## src/rtl/result_accumulator.sv

```systemverilog
`default_nettype none
// ============================================================================
// Module      : result_accumulator
// Description : Sums BATCH upstream results per batch, counts addition-mode
//               results and presents the total with a valid/ready handshake.
//               Optional macro ACC_SATURATE_EN makes the total saturate.
// Revision    : 1.0 - initial release
// ============================================================================
module result_accumulator #(
  parameter int ACC_W = 8,
  parameter int BATCH = 8
) (
  input  logic             clk,
  input  logic             rst_n,
  input  logic             in_valid,
  output logic             in_ready,
  input  logic [5:0]       in_result,
  input  logic             in_op,
  input  logic             clear,
  output logic             out_valid,
  input  logic             out_ready,
  output logic [ACC_W-1:0] out_acc,
  output logic [3:0]       out_add_cnt,
  output logic             out_sat
);

  typedef enum logic [1:0] {
    IDLE  = 2'd0,
    ACCUM = 2'd1,
    DONE  = 2'd2
  } state_t;

  state_t           r_state, w_state_nxt;
  logic [ACC_W-1:0] r_acc, w_acc_nxt, w_sum;
  logic [3:0]       r_cnt, w_cnt_nxt;
  logic [3:0]       r_add_cnt, w_add_nxt;
  logic             r_sat, w_sat_nxt;
  logic             w_accept, w_ovf;

`ifdef ACC_SATURATE_EN
  logic [ACC_W:0] w_sum_ext;
  assign w_sum_ext = {1'b0, r_acc} + {{(ACC_W-5){1'b0}}, in_result};
  assign w_ovf     = w_sum_ext[ACC_W];
  assign w_sum     = w_ovf ? {ACC_W{1'b1}} : w_sum_ext[ACC_W-1:0];
`else
  assign w_sum = r_acc + {{(ACC_W-6){1'b0}}, in_result};
  assign w_ovf = 1'b0;
`endif

  assign in_ready = (r_state != DONE) && !clear;
  assign w_accept = in_valid && in_ready;

  // clear wins over both the output handshake and any accept
  always_comb begin
    w_state_nxt = r_state;
    w_acc_nxt   = r_acc;
    w_cnt_nxt   = r_cnt;
    w_add_nxt   = r_add_cnt;
    w_sat_nxt   = r_sat;
    if (clear || (r_state == DONE && out_ready)) begin
      w_state_nxt = IDLE;
      w_acc_nxt   = '0;
      w_cnt_nxt   = '0;
      w_add_nxt   = '0;
      w_sat_nxt   = 1'b0;
    end else if (w_accept) begin
      w_acc_nxt   = w_sum;
      w_cnt_nxt   = r_cnt + 4'd1;
      w_add_nxt   = r_add_cnt + {3'b000, in_op};
      w_sat_nxt   = r_sat | w_ovf;
      w_state_nxt = (r_cnt == 4'(BATCH-1)) ? DONE : ACCUM;
    end
  end

  always_ff @(posedge clk or negedge rst_n) begin
    if (!rst_n) begin
      r_state   <= IDLE;
      r_acc     <= '0;
      r_cnt     <= '0;
      r_add_cnt <= '0;
      r_sat     <= 1'b0;
    end else begin
      r_state   <= w_state_nxt;
      r_acc     <= w_acc_nxt;
      r_cnt     <= w_cnt_nxt;
      r_add_cnt <= w_add_nxt;
      r_sat     <= w_sat_nxt;
    end
  end

  assign out_valid   = (r_state == DONE);
  assign out_acc     = out_valid ? r_acc : '0;
  assign out_add_cnt = out_valid ? r_add_cnt : 4'd0;
  assign out_sat     = r_sat;

endmodule
`default_nettype wire

```

## config.mk

```make
export PLATFORM = asap7
export DESIGN_NAME = result_accumulator
export DESIGN_NICKNAME = d
export VERILOG_FILES = /design/src/rtl/result_accumulator.sv
export SDC_FILE = /design/constraint.sdc
export NUM_CORES = 1
export LEC_CHECK = 0
export BUFFER_PORTS_ARGS = -buffer_cell BUFx4_ASAP7_75t_R
export CAP_MARGIN = 30
export CORE_AREA = 1.2 1.2 7.5 7.7
export CORNER = BC
export CTS_CLUSTER_DIAMETER = 8
export DETAILED_ROUTE_END_ITERATION = 16
export DIE_AREA = 0 0 8.7 8.9
export PLACE_DENSITY = 0.74
export SLEW_MARGIN = 25
export SYNTH_ARGS = -nofsm -noshare
export SYNTH_HDL_FRONTEND = slang
export SYNTH_SLANG_ARGS = --single-unit
```

## constraint.sdc

```tcl
# times in ps, capacitances in fF
create_clock -name clk -period 230 [get_ports clk]
set_clock_uncertainty 20 [all_clocks]
set_input_delay 34.5 -clock clk [delete_from_list [all_inputs] [get_ports clk]]
set_output_delay 34.5 -clock clk [all_outputs]
set_load 2 [all_outputs]
```

## asap7_excerpts/config.mk

```make
# From asap7/config.mk (excerpt)
# A value set with ?= is a default, which the design's own settings replace.
export DONT_USE_CELLS          = *x1p*_ASAP7* *xp*_ASAP7*
export DONT_USE_CELLS          += SDF* ICG*
export IO_PLACER_H             ?= M4
export IO_PLACER_V             ?= M5
export PLACE_DENSITY ?= 0.60
export MIN_ROUTING_LAYER       ?= M2
export MIN_CLK_ROUTING_LAYER   ?= M4
export MAX_ROUTING_LAYER       ?= M7
```

## asap7_excerpts/tech.lef

```lef
# From asap7/lef/asap7_tech_1x_201209.lef (excerpt)
LAYER M1
  TYPE ROUTING ;
  DIRECTION VERTICAL ;
  PITCH 0.036 ;
  WIDTH 0.018 ;
END M1
LAYER M2
  TYPE ROUTING ;
  DIRECTION HORIZONTAL ;
  WIDTH 0.018 ;
  PITCH 0.045 0.036 ;
END M2
LAYER M3
  TYPE ROUTING ;
  DIRECTION VERTICAL ;
  PITCH 0.036 ;
  WIDTH 0.018 ;
END M3
LAYER M4
  TYPE ROUTING ;
  DIRECTION HORIZONTAL ;
  PITCH 0.048 ;
  WIDTH 0.024 ;
END M4
LAYER M5
  TYPE ROUTING ;
  DIRECTION VERTICAL ;
  PITCH 0.048 ;
  WIDTH 0.024 ;
END M5
LAYER M6
  TYPE ROUTING ;
  DIRECTION HORIZONTAL ;
  PITCH 0.064 ;
  WIDTH 0.032 ;
END M6
LAYER M7
  TYPE ROUTING ;
  DIRECTION VERTICAL ;
  PITCH 0.064 ;
  WIDTH 0.032 ;
  TYPE ROUTING ;
  DIRECTION VERTICAL ;
END M7
# From asap7/lef/asap7sc7p5t_28_R_1x_220121a.lef (excerpt)
SITE asap7sc7p5t
  CLASS CORE ;
  SIZE 0.054 BY 0.270 ;
END asap7sc7p5t
```

## asap7_excerpts/setRC.tcl

```tcl
# From asap7/setRC.tcl (excerpt)
# Resistance in kohm and capacitance in fF, per um of wire. Final timing uses extracted values instead.
set_layer_rc -layer M2 -resistance 4.62311E-02 -capacitance 1.84542E-01
set_layer_rc -layer M3 -resistance 3.63251E-02 -capacitance 1.53955E-01
set_layer_rc -layer M4 -resistance 2.03083E-02 -capacitance 1.89434E-01
set_layer_rc -layer M5 -resistance 1.93005E-02 -capacitance 1.71593E-01
set_layer_rc -layer M6 -resistance 1.18619E-02 -capacitance 1.76146E-01
set_layer_rc -layer M7 -resistance 1.25311E-02 -capacitance 1.47030E-01
set_wire_rc -signal -resistance 3.23151E-02 -capacitance 1.73323E-01
set_wire_rc -clock -resistance 5.13971E-02 -capacitance 1.44549E-01
```

## asap7_excerpts/cells.lib

```liberty
/* Excerpt of the cell library that the flow read, with its values unchanged. It holds, for a
   selection of cell families, the type with the most instances after synthesis (run 1). It also
   covers part of the worst setup path after layout (run 1). Some of that path's arcs have their
   delay table, with only the index points near the path's slews and loads. Where several tables fit
   an arc's edges, the slowest sets its delay; tables that set no delay on this path are left out.
   Units and nominal conditions, the same in each file, are given once. Other cells, attributes and
   tables are omitted. */
/* asap7/lib/NLDM/asap7sc7p5t_INVBUF_RVT_FF_nldm_220122.lib.gz */
library (asap7sc7p5t_INVBUF_RVT_FF_nldm_211120) {
  delay_model : table_lookup;
  capacitive_load_unit (1,ff);
  leakage_power_unit : "1pW";
  time_unit : "1ps";
  voltage_unit : "1V";
  nom_temperature : 0;
  nom_voltage : 0.77;
  operating_conditions (PVT_0P77V_0C) {
    process : 1;
    temperature : 0;
    voltage : 0.77;
  }
  lu_table_template (delay_template_7x7_x1) {
    variable_1 : input_net_transition;
    variable_2 : total_output_net_capacitance;
  }
  cell (INVx1_ASAP7_75t_R) {
    area : 0.04374;
    leakage_power () {
      value : 32.6162;
    }
    pin (Y) {
      direction : output;
      function : "!A";
    }
    pin (A) {
      direction : input;
      capacitance : 0.683716;
      rise_capacitance : 0.683678;
      fall_capacitance : 0.683716;
    }
  }
  cell (INVx2_ASAP7_75t_R) {
    area : 0.05832;
    pin (Y) {
      direction : output;
      function : "!A";
      timing () {
        related_pin : "A";
        timing_sense : negative_unate;
        timing_type : combinational;
        cell_fall (delay_template_7x7_x1) {
          index_1 ("20, 40");
          index_2 ("1.44, 2.88, 5.76");
          values ( \
            "7.02784, 9.84565, 14.151", \
            "8.81972, 12.6278, 18.3764" \
          );
        }
      }
    }
    pin (A) {
      direction : input;
      capacitance : 1.32045;
      rise_capacitance : 1.31949;
      fall_capacitance : 1.32045;
    }
  }
}
/* asap7/lib/NLDM/asap7sc7p5t_OA_RVT_FF_nldm_211120.lib.gz */
library (asap7sc7p5t_OA_RVT_FF_nldm_211120) {
  lu_table_template (delay_template_7x7_x1) {
    variable_1 : input_net_transition;
    variable_2 : total_output_net_capacitance;
  }
  cell (OA21x2_ASAP7_75t_R) {
    area : 0.10206;
    pin (Y) {
      direction : output;
      function : "(A1 * B) + (A2 * B)";
      timing () {
        related_pin : "B";
        timing_sense : positive_unate;
        timing_type : combinational;
        when : "(A1 * !A2)";
        cell_rise (delay_template_7x7_x1) {
          index_1 ("5, 10, 20");
          index_2 ("1.44, 2.88");
          values ( \
            "16.2206, 18.7715", \
            "17.1387, 19.688", \
            "18.9316, 21.4773" \
          );
        }
      }
    }
    pin (A1) {
      direction : input;
      capacitance : 0.618357;
      rise_capacitance : 0.61012;
      fall_capacitance : 0.618357;
    }
    pin (A2) {
      direction : input;
      capacitance : 0.64849;
      rise_capacitance : 0.64849;
      fall_capacitance : 0.648421;
    }
    pin (B) {
      direction : input;
      capacitance : 0.636321;
      rise_capacitance : 0.636321;
      fall_capacitance : 0.629252;
    }
  }
}
/* asap7/lib/NLDM/asap7sc7p5t_SIMPLE_RVT_FF_nldm_211120.lib.gz */
library (asap7sc7p5t_SIMPLE_RVT_FF_nldm_250407) {
  lu_table_template (delay_template_7x7) {
    variable_1 : input_net_transition;
    variable_2 : total_output_net_capacitance;
  }
  cell (AND2x4_ASAP7_75t_R) {
    area : 0.1458;
    pin (Y) {
      direction : output;
      function : "(A * B)";
      timing () {
        related_pin : "B";
        timing_sense : positive_unate;
        timing_type : combinational;
        cell_fall (delay_template_7x7) {
          index_1 ("10, 20");
          index_2 ("2.88, 5.76");
          values ( \
            "15.0591, 17.2763", \
            "18.1853, 20.4022" \
          );
        }
      }
    }
    pin (A) {
      direction : input;
      capacitance : 1.12829;
      rise_capacitance : 1.12829;
      fall_capacitance : 1.10568;
    }
    pin (B) {
      direction : input;
      capacitance : 1.0873;
      rise_capacitance : 1.08537;
      fall_capacitance : 1.0873;
    }
  }
  cell (AND3x1_ASAP7_75t_R) {
    area : 0.08748;
    cell_leakage_power : 64.4823;
    leakage_power () {
      value : 64.4823;
    }
    pin (Y) {
      direction : output;
      function : "(A * B * C)";
      timing () {
        related_pin : "C";
        timing_sense : positive_unate;
        timing_type : combinational;
        cell_rise (delay_template_7x7) {
          index_1 ("5, 10, 20");
          index_2 ("0.72, 1.44");
          values ( \
            "17.1344, 19.7394", \
            "17.804, 20.4043", \
            "19.0026, 21.6116" \
          );
        }
      }
    }
    pin (A) {
      direction : input;
      capacitance : 0.653322;
      rise_capacitance : 0.652422;
      fall_capacitance : 0.653322;
    }
    pin (B) {
      direction : input;
      capacitance : 0.612447;
      rise_capacitance : 0.612447;
      fall_capacitance : 0.601276;
    }
    pin (C) {
      direction : input;
      capacitance : 0.645417;
      rise_capacitance : 0.645417;
      fall_capacitance : 0.633478;
    }
  }
  cell (FAx1_ASAP7_75t_R) {
    area : 0.20412;
    pin (CON) {
      direction : output;
      function : "(!A * !B) + (!A * !CI) + (!B * !CI)";
      timing () {
        related_pin : "CI";
        timing_sense : negative_unate;
        timing_type : combinational;
        when : "(!A * B)";
        cell_rise (delay_template_7x7) {
          index_1 ("5, 10");
          index_2 ("1.44, 2.88");
          values ( \
            "17.357, 24.9282", \
            "18.8075, 26.4331" \
          );
        }
      }
    }
    pin (SN) {
      direction : output;
      function : "(A * B * !CI) + (A * !B * CI) + (!A * B * CI) + (!A * !B * !CI)";
    }
    pin (A) {
      direction : input;
      capacitance : 2.04328;
      rise_capacitance : 2.04328;
      fall_capacitance : 2.0414;
    }
    pin (B) {
      direction : input;
      capacitance : 2.24198;
      rise_capacitance : 2.23871;
      fall_capacitance : 2.24198;
    }
    pin (CI) {
      direction : input;
      capacitance : 1.65129;
      rise_capacitance : 1.64904;
      fall_capacitance : 1.65129;
    }
  }
  cell (OR3x1_ASAP7_75t_R) {
    area : 0.08748;
    pin (Y) {
      direction : output;
      function : "(A) + (B) + (C)";
      timing () {
        related_pin : "C";
        timing_sense : positive_unate;
        timing_type : combinational;
        cell_rise (delay_template_7x7) {
          index_1 ("5, 10, 20, 40");
          index_2 ("0.72, 1.44");
          values ( \
            "10.8984, 13.0172", \
            "12.4113, 14.5187", \
            "14.7393, 16.8763", \
            "17.8005, 19.9272" \
          );
        }
      }
    }
    pin (A) {
      direction : input;
      capacitance : 0.653695;
      rise_capacitance : 0.653695;
      fall_capacitance : 0.652467;
    }
    pin (B) {
      direction : input;
      capacitance : 0.613187;
      rise_capacitance : 0.60146;
      fall_capacitance : 0.613187;
    }
    pin (C) {
      direction : input;
      capacitance : 0.646268;
      rise_capacitance : 0.633163;
      fall_capacitance : 0.646268;
    }
  }
}
/* asap7/lib/NLDM/asap7sc7p5t_SEQ_RVT_FF_nldm_220123.lib */
library (asap7sc7p5t_SEQ_RVT_FF_nldm_220123) {
  lu_table_template (delay_template_7x7) {
    variable_1 : input_net_transition;
    variable_2 : total_output_net_capacitance;
  }
  cell (DFFASRHQNx1_ASAP7_75t_R) {
    area : 0.37908;
    leakage_power () {
      value : 190.671;
    }
    pin (QN) {
      direction : output;
      function : "IQN";
      timing () {
        related_pin : "CLK";
        timing_sense : non_unate;
        timing_type : rising_edge;
        cell_rise (delay_template_7x7) {
          index_1 ("20, 40");
          index_2 ("0.72, 1.44, 2.88");
          values ( \
            "41.1668, 44.7092, 50.5411", \
            "45.1073, 48.6359, 54.4694" \
          );
        }
      }
    }
    pin (CLK) {
      direction : input;
      capacitance : 0.503152;
      rise_capacitance : 0.503152;
      fall_capacitance : 0.502958;
    }
    pin (D) {
      direction : input;
      capacitance : 0.623429;
      rise_capacitance : 0.623429;
      fall_capacitance : 0.620511;
    }
    pin (RESETN) {
      direction : input;
      capacitance : 0.802909;
      rise_capacitance : 0.802909;
      fall_capacitance : 0.800303;
    }
    pin (SETN) {
      direction : input;
      capacitance : 1.16446;
      rise_capacitance : 1.16211;
      fall_capacitance : 1.16446;
    }
    ff (IQN,IQNN) {
      clear : "!SETN";
      clocked_on : "CLK";
      next_state : "!D";
      preset : "!RESETN";
    }
  }
}
```

# Cells and area after synthesis (run 1), for the excerpt's cell types
# synth_cell_usage
cell_type	count	area_um2
DFFASRHQNx1	18	6.823
AND3x1	16	1.400
INVx1	16	0.700
OA21x2	7	0.714
OR3x1	4	0.350
FAx1	1	0.204
AND2x4	1	0.146
types not in the excerpt (27)	71	7.859
all cells	134	18.196

# Worst setup path after layout (run 1), arc by arc
# Extracted parasitics: loads include the wires, and delays are computed at the effective capacitance, not at the whole load.
# layout_launch
path_kind	register to register
launch_clk_at_ps	34.0
# layout_path_arcs
cell_type	pins	edge_in_out	wire_delay_in_ps	input_slew_ps	output_load_fF	arc_delay_ps
DFFASRHQNx1	CLK -> QN	rise -> rise	0.0	24.0	2.17	48.4
INVx2	A -> Y	rise -> fall	0.2	23.3	2.14	8.7
AND2x4	B -> Y	fall -> fall	0.1	10.9	1.76	14.5
FAx1	CI -> CON	fall -> rise	0.1	5.7	1.51	17.9
MAJx2	A -> Y	rise -> rise	0.1	32.2	1.21	23.2
MAJx2	C -> Y	rise -> rise	0.1	8.8	2.34	19.5
MAJx2	C -> Y	rise -> rise	0.2	12.6	0.75	17.5
OA21x2	B -> Y	rise -> rise	0.1	7.8	1.92	17.5
OR3x1	C -> Y	rise -> rise	0.1	10.9	0.71	12.6
AND3x1	C -> Y	rise -> rise	0.1	7.2	0.70	17.3
# layout_capture
arrival_ps	232.2
t_required_ps	231.4
slack_ps	-0.8

==> results of run 1 <==
worst paths after layout:
path / startpoint / endpoint / slack (ps)
setup / recovery: r_acc[0] / r_acc[6] / -0.8
hold / removal: clear / r_state[0] / 6
setup reg to reg: r_acc[0] / r_acc[6] / -0.8
hold reg to reg: r_state[1] / r_state[1] / 25
max in group asynchronous: rst_n / r_add_cnt[2] / 164
min in group asynchronous: rst_n / r_acc[1] / 11
tightest hold or removal path, stage by stage:
cell and delay [ps]:
BUFx4 17, NOR2x1 7, OA21x2 16
cells in the mapped netlist (all sizes together), types with 4 or more instances:
master,n,area [sq um]
AND3,16,1.400
NOR2,7,0.6124
OA21,7,0.7144
MAJ,4,0.5249
XNOR2,4,0.6561
AO21,5,0.4374
OR3,5,0.4520
OAI21,7,0.8165
BUF,4,0.3791
AND2,9,0.8456
NAND2,8,0.7582
INV,18,0.8748
XOR2,4,0.6561
DFFASRHQN,18,6.823
area by class of cell:
type	count	area share, %
Sequential cell	18	28.07
Tap cell	46	5.519
Multi-Input combinational cell	92	41.51
Timing Repair Buffer	41	16.14
Inverter	18	3.719
Tie cell	19	3.419
Clock buffer	4	1.620
state kept, by name, indices dropped and copies added, names as in the netlist:
name / cells
r_add_cnt: 4
r_acc: 8
r_cnt: 4
r_state: 2
layout by cell type (no fill, tap or decap), types with 2 or more instances in the layout:
cell type,count
AND2x2,7
XOR2x2,3
BUFx2,5
DFFASRHQNx1,18
AO21x1,5
INVx4,2
AOI21x1,3
OR3x1,4
AO221x1,2
AND2x4,2
TIEHIx1,18
AND3x1,16
OR2x2,2
NOR2x1,7
OA211x2,3
INVx2,2
OA21x2,7
BUFx4,25
BUFx3,14
OAI21x1,7
NAND2x1,7
MAJx2,4
INVx1,14
XNOR2x2,3
per-layer routing:
metal	vias to the layer above	GRT usage [%]	part of all wire, %
M7	-	0	0
M6	0	0	0
M5	0	2.577	4.7
M4	27	1.576	6.6
M3	77	13.63	54
M2	766	11.85	34
M1	538	-	-
report_power, final:
group          switching, mW  total, mW  internal (mW)  leakage, nW
logic                 0.0688      0.145         0.0761         11.3
registers             0.0177      0.114         0.0960         1.88
clock network         0.0383     0.0755         0.0372        0.283
logic make-up (layout without fill, tap and decap cells):
| logic type | after synthesis | after routing |
|---|---|---|
| flip-flops | 18 | 18 |
| XOR/XNOR | 8 | 8 |
| other | 2 | 19 |
| buffers and inverters | 22 | 63 |
| AND/OR/NAND/NOR | 49 | 49 |
| adder cells (fa/ha/maj) | 5 | 5 |
| AO/OA/AOI/OAI | 30 | 30 |
through the flow:
stage	TNS, ps	hold slack (ps)	worst slack [ps]
2_1_floorplan	-7.060	-2.404	-3.607
3_3_place_gp	0	23.51	1.075
3_5_place_dp	-0.3434	23.21	-0.3434
4_1_cts	0	5.911	0.2492
5_1_grt	-5.358	5.179	-5.358
6_report	-0.7850	6.144	-0.7850
repair_timing:
action                     CTS  global route
hold buffers                 2             0
hold endpoints to repair    18             0
setup buffers                1             1
pin swaps                    2             0
setup endpoints to repair    1             1
==> flow_summary.ini, run 1 <==
[route]
dr_wl_m4_microns = 24
drt_iter0_drc = 7
first_pass_iters = 3
m3WireLength_microns = 198
via_count = 1408
drcViolationCount = 0
wl_m2_microns = 125
viasPerCell = 5.916
avgRoutedWirePerCell_microns = 1.534
ant_nets = 0
drt_wl_total_microns = 365

[logic_synthesis]
synth_fa_ha_area_share_pct = 4.006
avgSynthCellArea_sq_um = 0.1358
ys_ff_latch = 18
syn_inst = 134
ys_seq_area_share_pct = 37.50
synth_compound_area_share_pct = 19.15
synth_comb_area_leader = simple AND/OR/NAND/NOR gates
yosysWarnings = 1
netlist_area_sq_um = 18.20
yosys.area_share.simple_pct = 24.76
async_flop_share_pct = 100.0
synth-xor-area-share_pct = 7.212
synth_cell_types = 34
synthFlopType = DFFASRHQNx1

[outcome]
violations = setup timing
run_status = complete, but fails checks

[place]
dp_cells = 230
place_hpwl_microns = 292.9
place_area_sq_um = 23.59
io_buffers = 25
gp_congestion = 0.4690

[critical_path]
crit_family = adder cells
cp_num_cells = 9
worst_path_max_delay_cell = DFFASRHQNx1
crit_path_frequent_cell = MAJx2
critPathBufInv = 1
reg2reg_depth = 9
start_kind = register
crit_chain = INVx2 -> AND2x4 -> FAx1 -> MAJx2 -> MAJx2 -> MAJx2 -> OA21x2 -> OR3x1 -> AND3x1
cp_max_fo = 2
end_kind = register
critPathKind = register to register
crit_required_ps = 231
max_stage_delay_ps = 48
cp.arrival_ps = 232

[die]
pin_count = 27
die_area_sq_um = 77.43
rows = 23
die_x_microns = 8.700
start_util_pct = 47.18
die_h_microns = 8.900
coreArea_sq_um = 38.56

[final_layout]
seqCellArea_sq_um = 6.823
fin_cells = 238
fin_util_pct = 63.02
fillerInstances = 222
layout.nets = 206
diodes = 0
final_area_sq_um = 24.30
area_growth_syn_to_layout_pct = 33.57
drive_above_1_share_pct = 42.71
multi_input_comb_area_sq_um = 10.09

[global_route]
grt_pass1_wl_microns = 609
grt_start_max_net_pins = 19
grt_overflow = 0
grt_pass1_vias = 1404
grtUsageTotal_pct = 6.131

[hold_path]
min_path_type = primary input to register
hold_depth = 3

[cts]
htree_levels = 1
cts_buffers = 3
cts_tree = done
clock_sinks = 18
insertion_delay_ps = 34
clockBufferDepth = 2
cts_resized = 0
clkSlewWorstSetupHoldPaths_ps = 24
cts_root_buf = BUFx2

[sta]
worst_slack_ps = -0.7850
worst_slew_pin_slew_ps = 59.98
setup_viol = 1
rsz0062_at_grt = true
drv_slew = 0
final_hold_viol_count = 0
timing.final.crit_share_pct = 100.3
relSlewSlack_pct = 81.26
fmax_mhz = 4333
fin_crit_ps = 230.8

[flow_run]
drv_cap = 0

[power_and_ir_drop]
p_per_area_nw_per_um2 = 13740
cellLeakagePower_nw = 13.48
power_mw = 0.3340
worst_ir_drop_vdd_mv = 4.008
Power figures use the tool's default switching activity.
==> run 2, diff against run 1 <==
Settings changed: MAX_ROUTING_LAYER set to M5.
Clock period 230 ps to 210 ps, I/O delays scaled along.
==> run 2 against run 1 <==
  * The flow still finishes with violations (setup timing)
  * Combinational power increased by 33%
  * Via count rose by 5.3%
  * Count of clock-buffer cells in the layout unchanged
  * Core utilization grew 6.6 points
  * Power increased by 18%
  * Flip-flop and latch count unchanged
  * Cell area increased by 10%
  * Global-route usage grew 2.6 points
  * Sequential power grew 5%
  * Setup slack got worse by 19 ps
  * Hold slack lost 1.7 ps
  * Critical endpoint is now r_acc[4]
  * Largest cell class unchanged
  * Largest power group unchanged
  * Highest routed layer unchanged
==> flow_summary.ini, run 2 (synthesized netlist as in run 1, its figures left out) <==
[outcome]
run_status = complete, but fails checks
violations = setup timing

[place]
gp_congestion = 0.5015
place_hpwl_microns = 317
io_buffers = 25

[final_layout]
area_growth_syn_to_layout_pct = 47.60
final_cell_mix = BUFx3 (29), DFFASRHQNx1 (18), TIEHIx1 (18), AND3x1 (16), BUFx4 (15)
reg_top3 = r_acc (8), r_add_cnt (4), r_cnt (4)
diodes = 0
layout.nets = 225
largest_reg_flops = 8
drive_above_1_share_pct = 50.71
final_common_cell = BUFx3
fillerInstances = 201
largest_register = r_acc

[route]
wl_m2_microns = 124
viasPerCell = 5.770
avgRoutedWirePerCell_microns = 1.560
drt_iter0_drc = 19
first_pass_iters = 3
via_count = 1483
drcViolationCount = 0
dr_wl_m4_microns = 25
drt_wl_total_microns = 401
m3WireLength_microns = 231
ant_nets = 0

[cts]
cts_tree = done
htree_levels = 1
cts_root_buf = BUFx2
cts_buffers = 3
clockBufferDepth = 2
clock_sinks = 18
insertion_delay_ps = 34
clkSlewWorstSetupHoldPaths_ps = 24

[critical_path]
reg2reg_from = r_acc[0]
max_stage_delay_ps = 48
start_kind = register
worst_path_max_delay_cell = DFFASRHQNx1
cp_max_fo = 2
regToRegEndpoint = r_acc[4]
cp.arrival_ps = 234
critPathKind = register to register
crit_required_ps = 214
critPathBufInv = 2
crit_path_frequent_cell = MAJx2
crit_chain = INVx2 -> AND2x4 -> FAx1 -> MAJx2 -> MAJx2 -> BUFx3 -> XNOR2x2 -> AND3x1 -> AO21x1
end_kind = register
reg2reg_depth = 9
crit_family = adder cells
r2r_setup_slack_ps = -20

[sta]
fin_crit_ps = 230.2
fmax_mhz = 4344
worst_slew_pin_slew_ps = 58.47
worst_slack_ps = -20.22
rsz0062_at_grt = true
drv_slew = 0
relSlewSlack_pct = 81.73
final_hold_viol_count = 0
setup_viol = 7
timing.final.crit_share_pct = 109.6
tns_ps = -55.17

[global_route]
grt_pass1_vias = 1536
grt_pass1_wl_microns = 668
grtUsageTotal_pct = 8.737
grt_overflow = 0
grt_start_max_net_pins = 19

[power_and_ir_drop]
combinationalPowerShare_pct = 48.8
seqPwrFrac_pct = 30.3
p_sw_mw = 0.1437
p_clk_share_pct = 21.0
internal_power_mw = 0.2521
cellLeakagePower_nw = 16.36
worst_ir_drop_vdd_mv = 4.091
swShare_pct = 36.30
power_mw = 0.3958
p_per_area_nw_per_um2 = 14740

[hold_path]
min_path_type = primary input to register
min_from = clear
hold_end = r_state[0]
hold_depth = 3

[die]
rows = 23
start_util_pct = 47.18
pin_count = 27
die_h_microns = 8.900
die_area_sq_um = 77.43
coreArea_sq_um = 38.56
die_x_microns = 8.700

[flow_run]
drv_cap = 0
[run 2: changes by cell type in the layout (fill, tap and decap cells not counted)]
cell	previous run	this run
AND2x2	7	6
AND2x4	2	3
BUFx3	14	29
BUFx4	25	15
BUFx4f	0	5
BUFx6f	0	9
NOR2x1	7	2
NOR2x2	0	5
OR3x1	4	3
OR3x2	1	2
[run 2: worst max-delay path by stage]
stage | slack, ps | cells past startpoint | endpoint | start
2_1_floorplan | -24 | 9 | r_acc[6] | r_acc[0]
3_3_place_gp | -17 | 9 | r_acc[6] | r_acc[0]
3_5_place_dp | -19 | 9 | r_acc[6] | r_acc[0]
4_1_cts | -19 | 9 | r_acc[6] | r_acc[0]
5_1_grt | -26 | 9 | r_acc[4] | r_acc[0]
6_report | -20 | 9 | r_acc[4] | r_acc[0]
[run 2: routing by layer]
metal	vias up	share of wire (%)	GRT usage (%)
M1	576	-	-
M2	806	31	12.04
M3	72	58	15.81
M4	29	6.2	1.418
M5	0	5.0	2.969
M6	0	0	-
M7	-	0	-
[run 2: per-stage QoR]
step / util, % / hold slack, ps / std cells / setup WS [ps] / cell area (sq um)
2_1_floorplan: - / -5.404 / 151 / -23.61 / 19.09
3_3_place_gp: 64.35 / 20.07 / 244 / -17.27 / 24.82
3_5_place_dp: 64.35 / 20.10 / 244 / -19.16 / 24.82
4_1_cts: 66.54 / 3.050 / 252 / -19.26 / 25.66
5_1_grt: 69.64 / 3.969 / 257 / -25.56 / 26.86
6_report: 69.64 / 4.442 / 257 / -20.22 / 26.86
[run 2: layout make-up]
class | instances | area (sq um) | share of cell area, %
multi-input combinational | 92 | 10.45 | 38.93
sequential | 18 | 6.823 | 25.41
timing repair buffer | 60 | 6.109 | 22.75
tap | 46 | 1.341 | 4.995
inverter | 18 | 0.9040 | 3.366
tie | 19 | 0.8311 | 3.094
clock buffer | 4 | 0.3937 | 1.466
[run 2: tightest hold or removal path: stages]
cell and delay (ps):
BUFx4 17, NOR2x1 7, OA21x2 16
[run 2: timing repair]
item / CTS / global route
endpoints found under the hold margin: 18 / 0
setup buffers: 3 / 5
pin swaps: 15 / 17
endpoints found under the setup margin: 14 / 25
gates resized for setup: 7 / 20
hold buffers: 2 / 0
[run 2: power groups by stage]
stage / combinational, mW / clock (mW) / sequential, mW
after floorplan: 0.120 / 0 / 0.129
after global placement: 0.178 / 0 / 0.122
after detailed placement: 0.182 / 0 / 0.122
after CTS: 0.185 / 0.0847 / 0.119
after global routing: 0.201 / 0.0874 / 0.121
final: 0.193 / 0.0831 / 0.120
==> run 3, diff against run 2 <==
Settings changed: GPL_TIMING_DRIVEN set to 0, PLACE_DENSITY 0.74 to 0.73.
==> run 3 against run 2 <==
  * The run still ends with setup timing unresolved
  * Setup slack got worse by 0.41 ps
  * Count of clock-buffer cells in the layout is the same
  * First-iteration DRC count is 11% higher
  * Sequential share of layout area up 1.5 points
  * Clock power fell by 2%
  * Sequential power up 3%
  * Combinational power shrank 13%
  * Largest power group unchanged
  * Die area unchanged
==> flow_summary.ini, run 3 (synthesized netlist as in run 1, its figures left out) <==
[power_and_ir_drop]
worst_ir_drop_vdd_mv = 5.020
power_mw = 0.3733
p_per_area_nw_per_um2 = 14700
cellLeakagePower_nw = 15.09

[final_layout]
layout.nets = 215
fin_util_pct = 65.86
largest_reg_flops = 8
final_common_cell = BUFx4
area_growth_syn_to_layout_pct = 39.58
final_cell_mix = BUFx4 (20), DFFASRHQNx1 (18), TIEHIx1 (18), BUFx3 (17), AND3x1 (16)
reg_top3 = r_acc (8), r_add_cnt (4), r_cnt (4)
drive_above_1_share_pct = 46.27
fillerInstances = 205
largest_register = r_acc
diodes = 0

[sta]
drv_slew = 0
worst_slack_ps = -20.64
tns_ps = -33.10
worst_slew_pin_slew_ps = 61.41
fmax_mhz = 4336
final_hold_viol_count = 0
setup_viol = 4
timing.final.crit_share_pct = 109.8
fin_crit_ps = 230.6
rsz0062_at_grt = true
relSlewSlack_pct = 80.81
whs_ps = 2.534

[global_route]
use_m2_pct = 12.01
m4_usage_pct = 1.681
grt_pass1_wl_microns = 619
busiest_layer = M3
grt_overflow = 0
grt_start_max_net_pins = 19
grtUsageTotal_pct = 7.899
grt_pass1_vias = 1425
use_m3_pct = 13.05

[cts]
cts_buffers = 3
cts_root_buf = BUFx2
clock_sinks = 18
insertion_delay_ps = 34
cts_tree = done
clkSlewWorstSetupHoldPaths_ps = 24
clockBufferDepth = 2
htree_levels = 1

[route]
ant_nets = 0
first_pass_iters = 3
drcViolationCount = 0
avgRoutedWirePerCell_microns = 1.437
via_count = 1412
drt_wl_total_microns = 355
drt_iter0_drc = 21
viasPerCell = 5.717

[die]
coreArea_sq_um = 38.56
pin_count = 27
rows = 23
start_util_pct = 47.18
die_h_microns = 8.900
die_area_sq_um = 77.43
die_x_microns = 8.700

[critical_path]
cp_max_fo = 2
cp.arrival_ps = 232
crit_required_ps = 212
end_kind = register
critPathKind = register to register
start_kind = register

[outcome]
run_status = complete, but fails checks
violations = setup timing

[place]
gp_congestion = 0.4991
io_buffers = 25
place_hpwl_microns = 266.2

[flow_run]
drv_cap = 0

[hold_path]
min_path_type = primary input to register
==> run 3: changes by cell type in the layout (fill, tap and decap cells not counted) <==
cell / delta
AND2x4: -1
BUFx6f: -5
BUFx2: +2
BUFx3: -12
AND2x2: +1
NOR2x1: +5
BUFx4: +5
OR3x1: -1
OR3x2: +1
NOR2x2: -5
==> run 3: where the power goes <==
part | leakage, nW | switching, mW | internal, mW | total (mW)
Combinational | 12.9 | 0.0772 | 0.0908 | 0.168
Clock | 0.283 | 0.0410 | 0.0408 | 0.0817
Sequential | 1.88 | 0.0184 | 0.105 | 0.124
==> run 3: final cells by class <==
| type | instances | area (sq um) | area share (%) |
|---|---|---|---|
| Tie cell | 19 | 0.8311 | 3.272 |
| Multi-Input combinational cell | 92 | 10.12 | 39.84 |
| Timing Repair Buffer | 46 | 4.549 | 17.91 |
| Clock buffer | 4 | 0.3937 | 1.550 |
| Sequential cell | 18 | 6.823 | 26.87 |
| Tap cell | 46 | 1.341 | 5.281 |
| Inverter | 18 | 0.9040 | 3.559 |
| Buffer | 4 | 0.4374 | 1.722 |
==> run 3: metal layers <==
| metal | vias up | wire length, microns |
|---|---|---|
| M7 | - | 0 |
| M6 | 0 | 0 |
| M5 | 0 | 20 |
| M4 | 27 | 16 |
| M3 | 54 | 192 |
| M2 | 776 | 126 |
| M1 | 555 | - |
==> run 3: worst max-delay path, cell delays in order (launching register included) <==
cell and delay, ps:
DFFASRHQNx1 48, INVx2 8, AND2x4 15, FAx1 19, MAJx2 23, MAJx2 20, MAJx2 18, OA21x2 17
OR3x1 13, AND3x1 17
==> run 3: final timing paths <==
check                          from            to  slack, ps  depth (start not counted)
min in group asynchronous     rst_n      r_acc[0]          9                          3
max in group asynchronous     rst_n  r_add_cnt[2]        146                          3
hold / removal                clear    r_state[0]          3                          3
hold reg to reg            r_acc[5]      r_acc[5]         27                          1
setup / recovery           r_acc[0]      r_acc[6]        -21                          9
setup reg to reg           r_acc[0]      r_acc[6]        -21                          9
==> run 3: timing repair <==
item                                    CTS  global route
endpoints found under the setup margin   22            22
pin swaps                                10            14
setup buffers                            13             7
gates resized for setup                   0            11
hold buffers                              2             0
endpoints found under the hold margin    18             0
==> run 3: metrics by stage <==
step	instance area, sq um	instances	setup WS [ps]
after CTS	24.65	241	-23.28
after global routing	25.40	247	-27.43
after floorplan	19.09	151	-23.61
final	25.40	247	-20.64
after detailed placement	22.98	222	-41.85
after global placement	22.98	222	-38.63
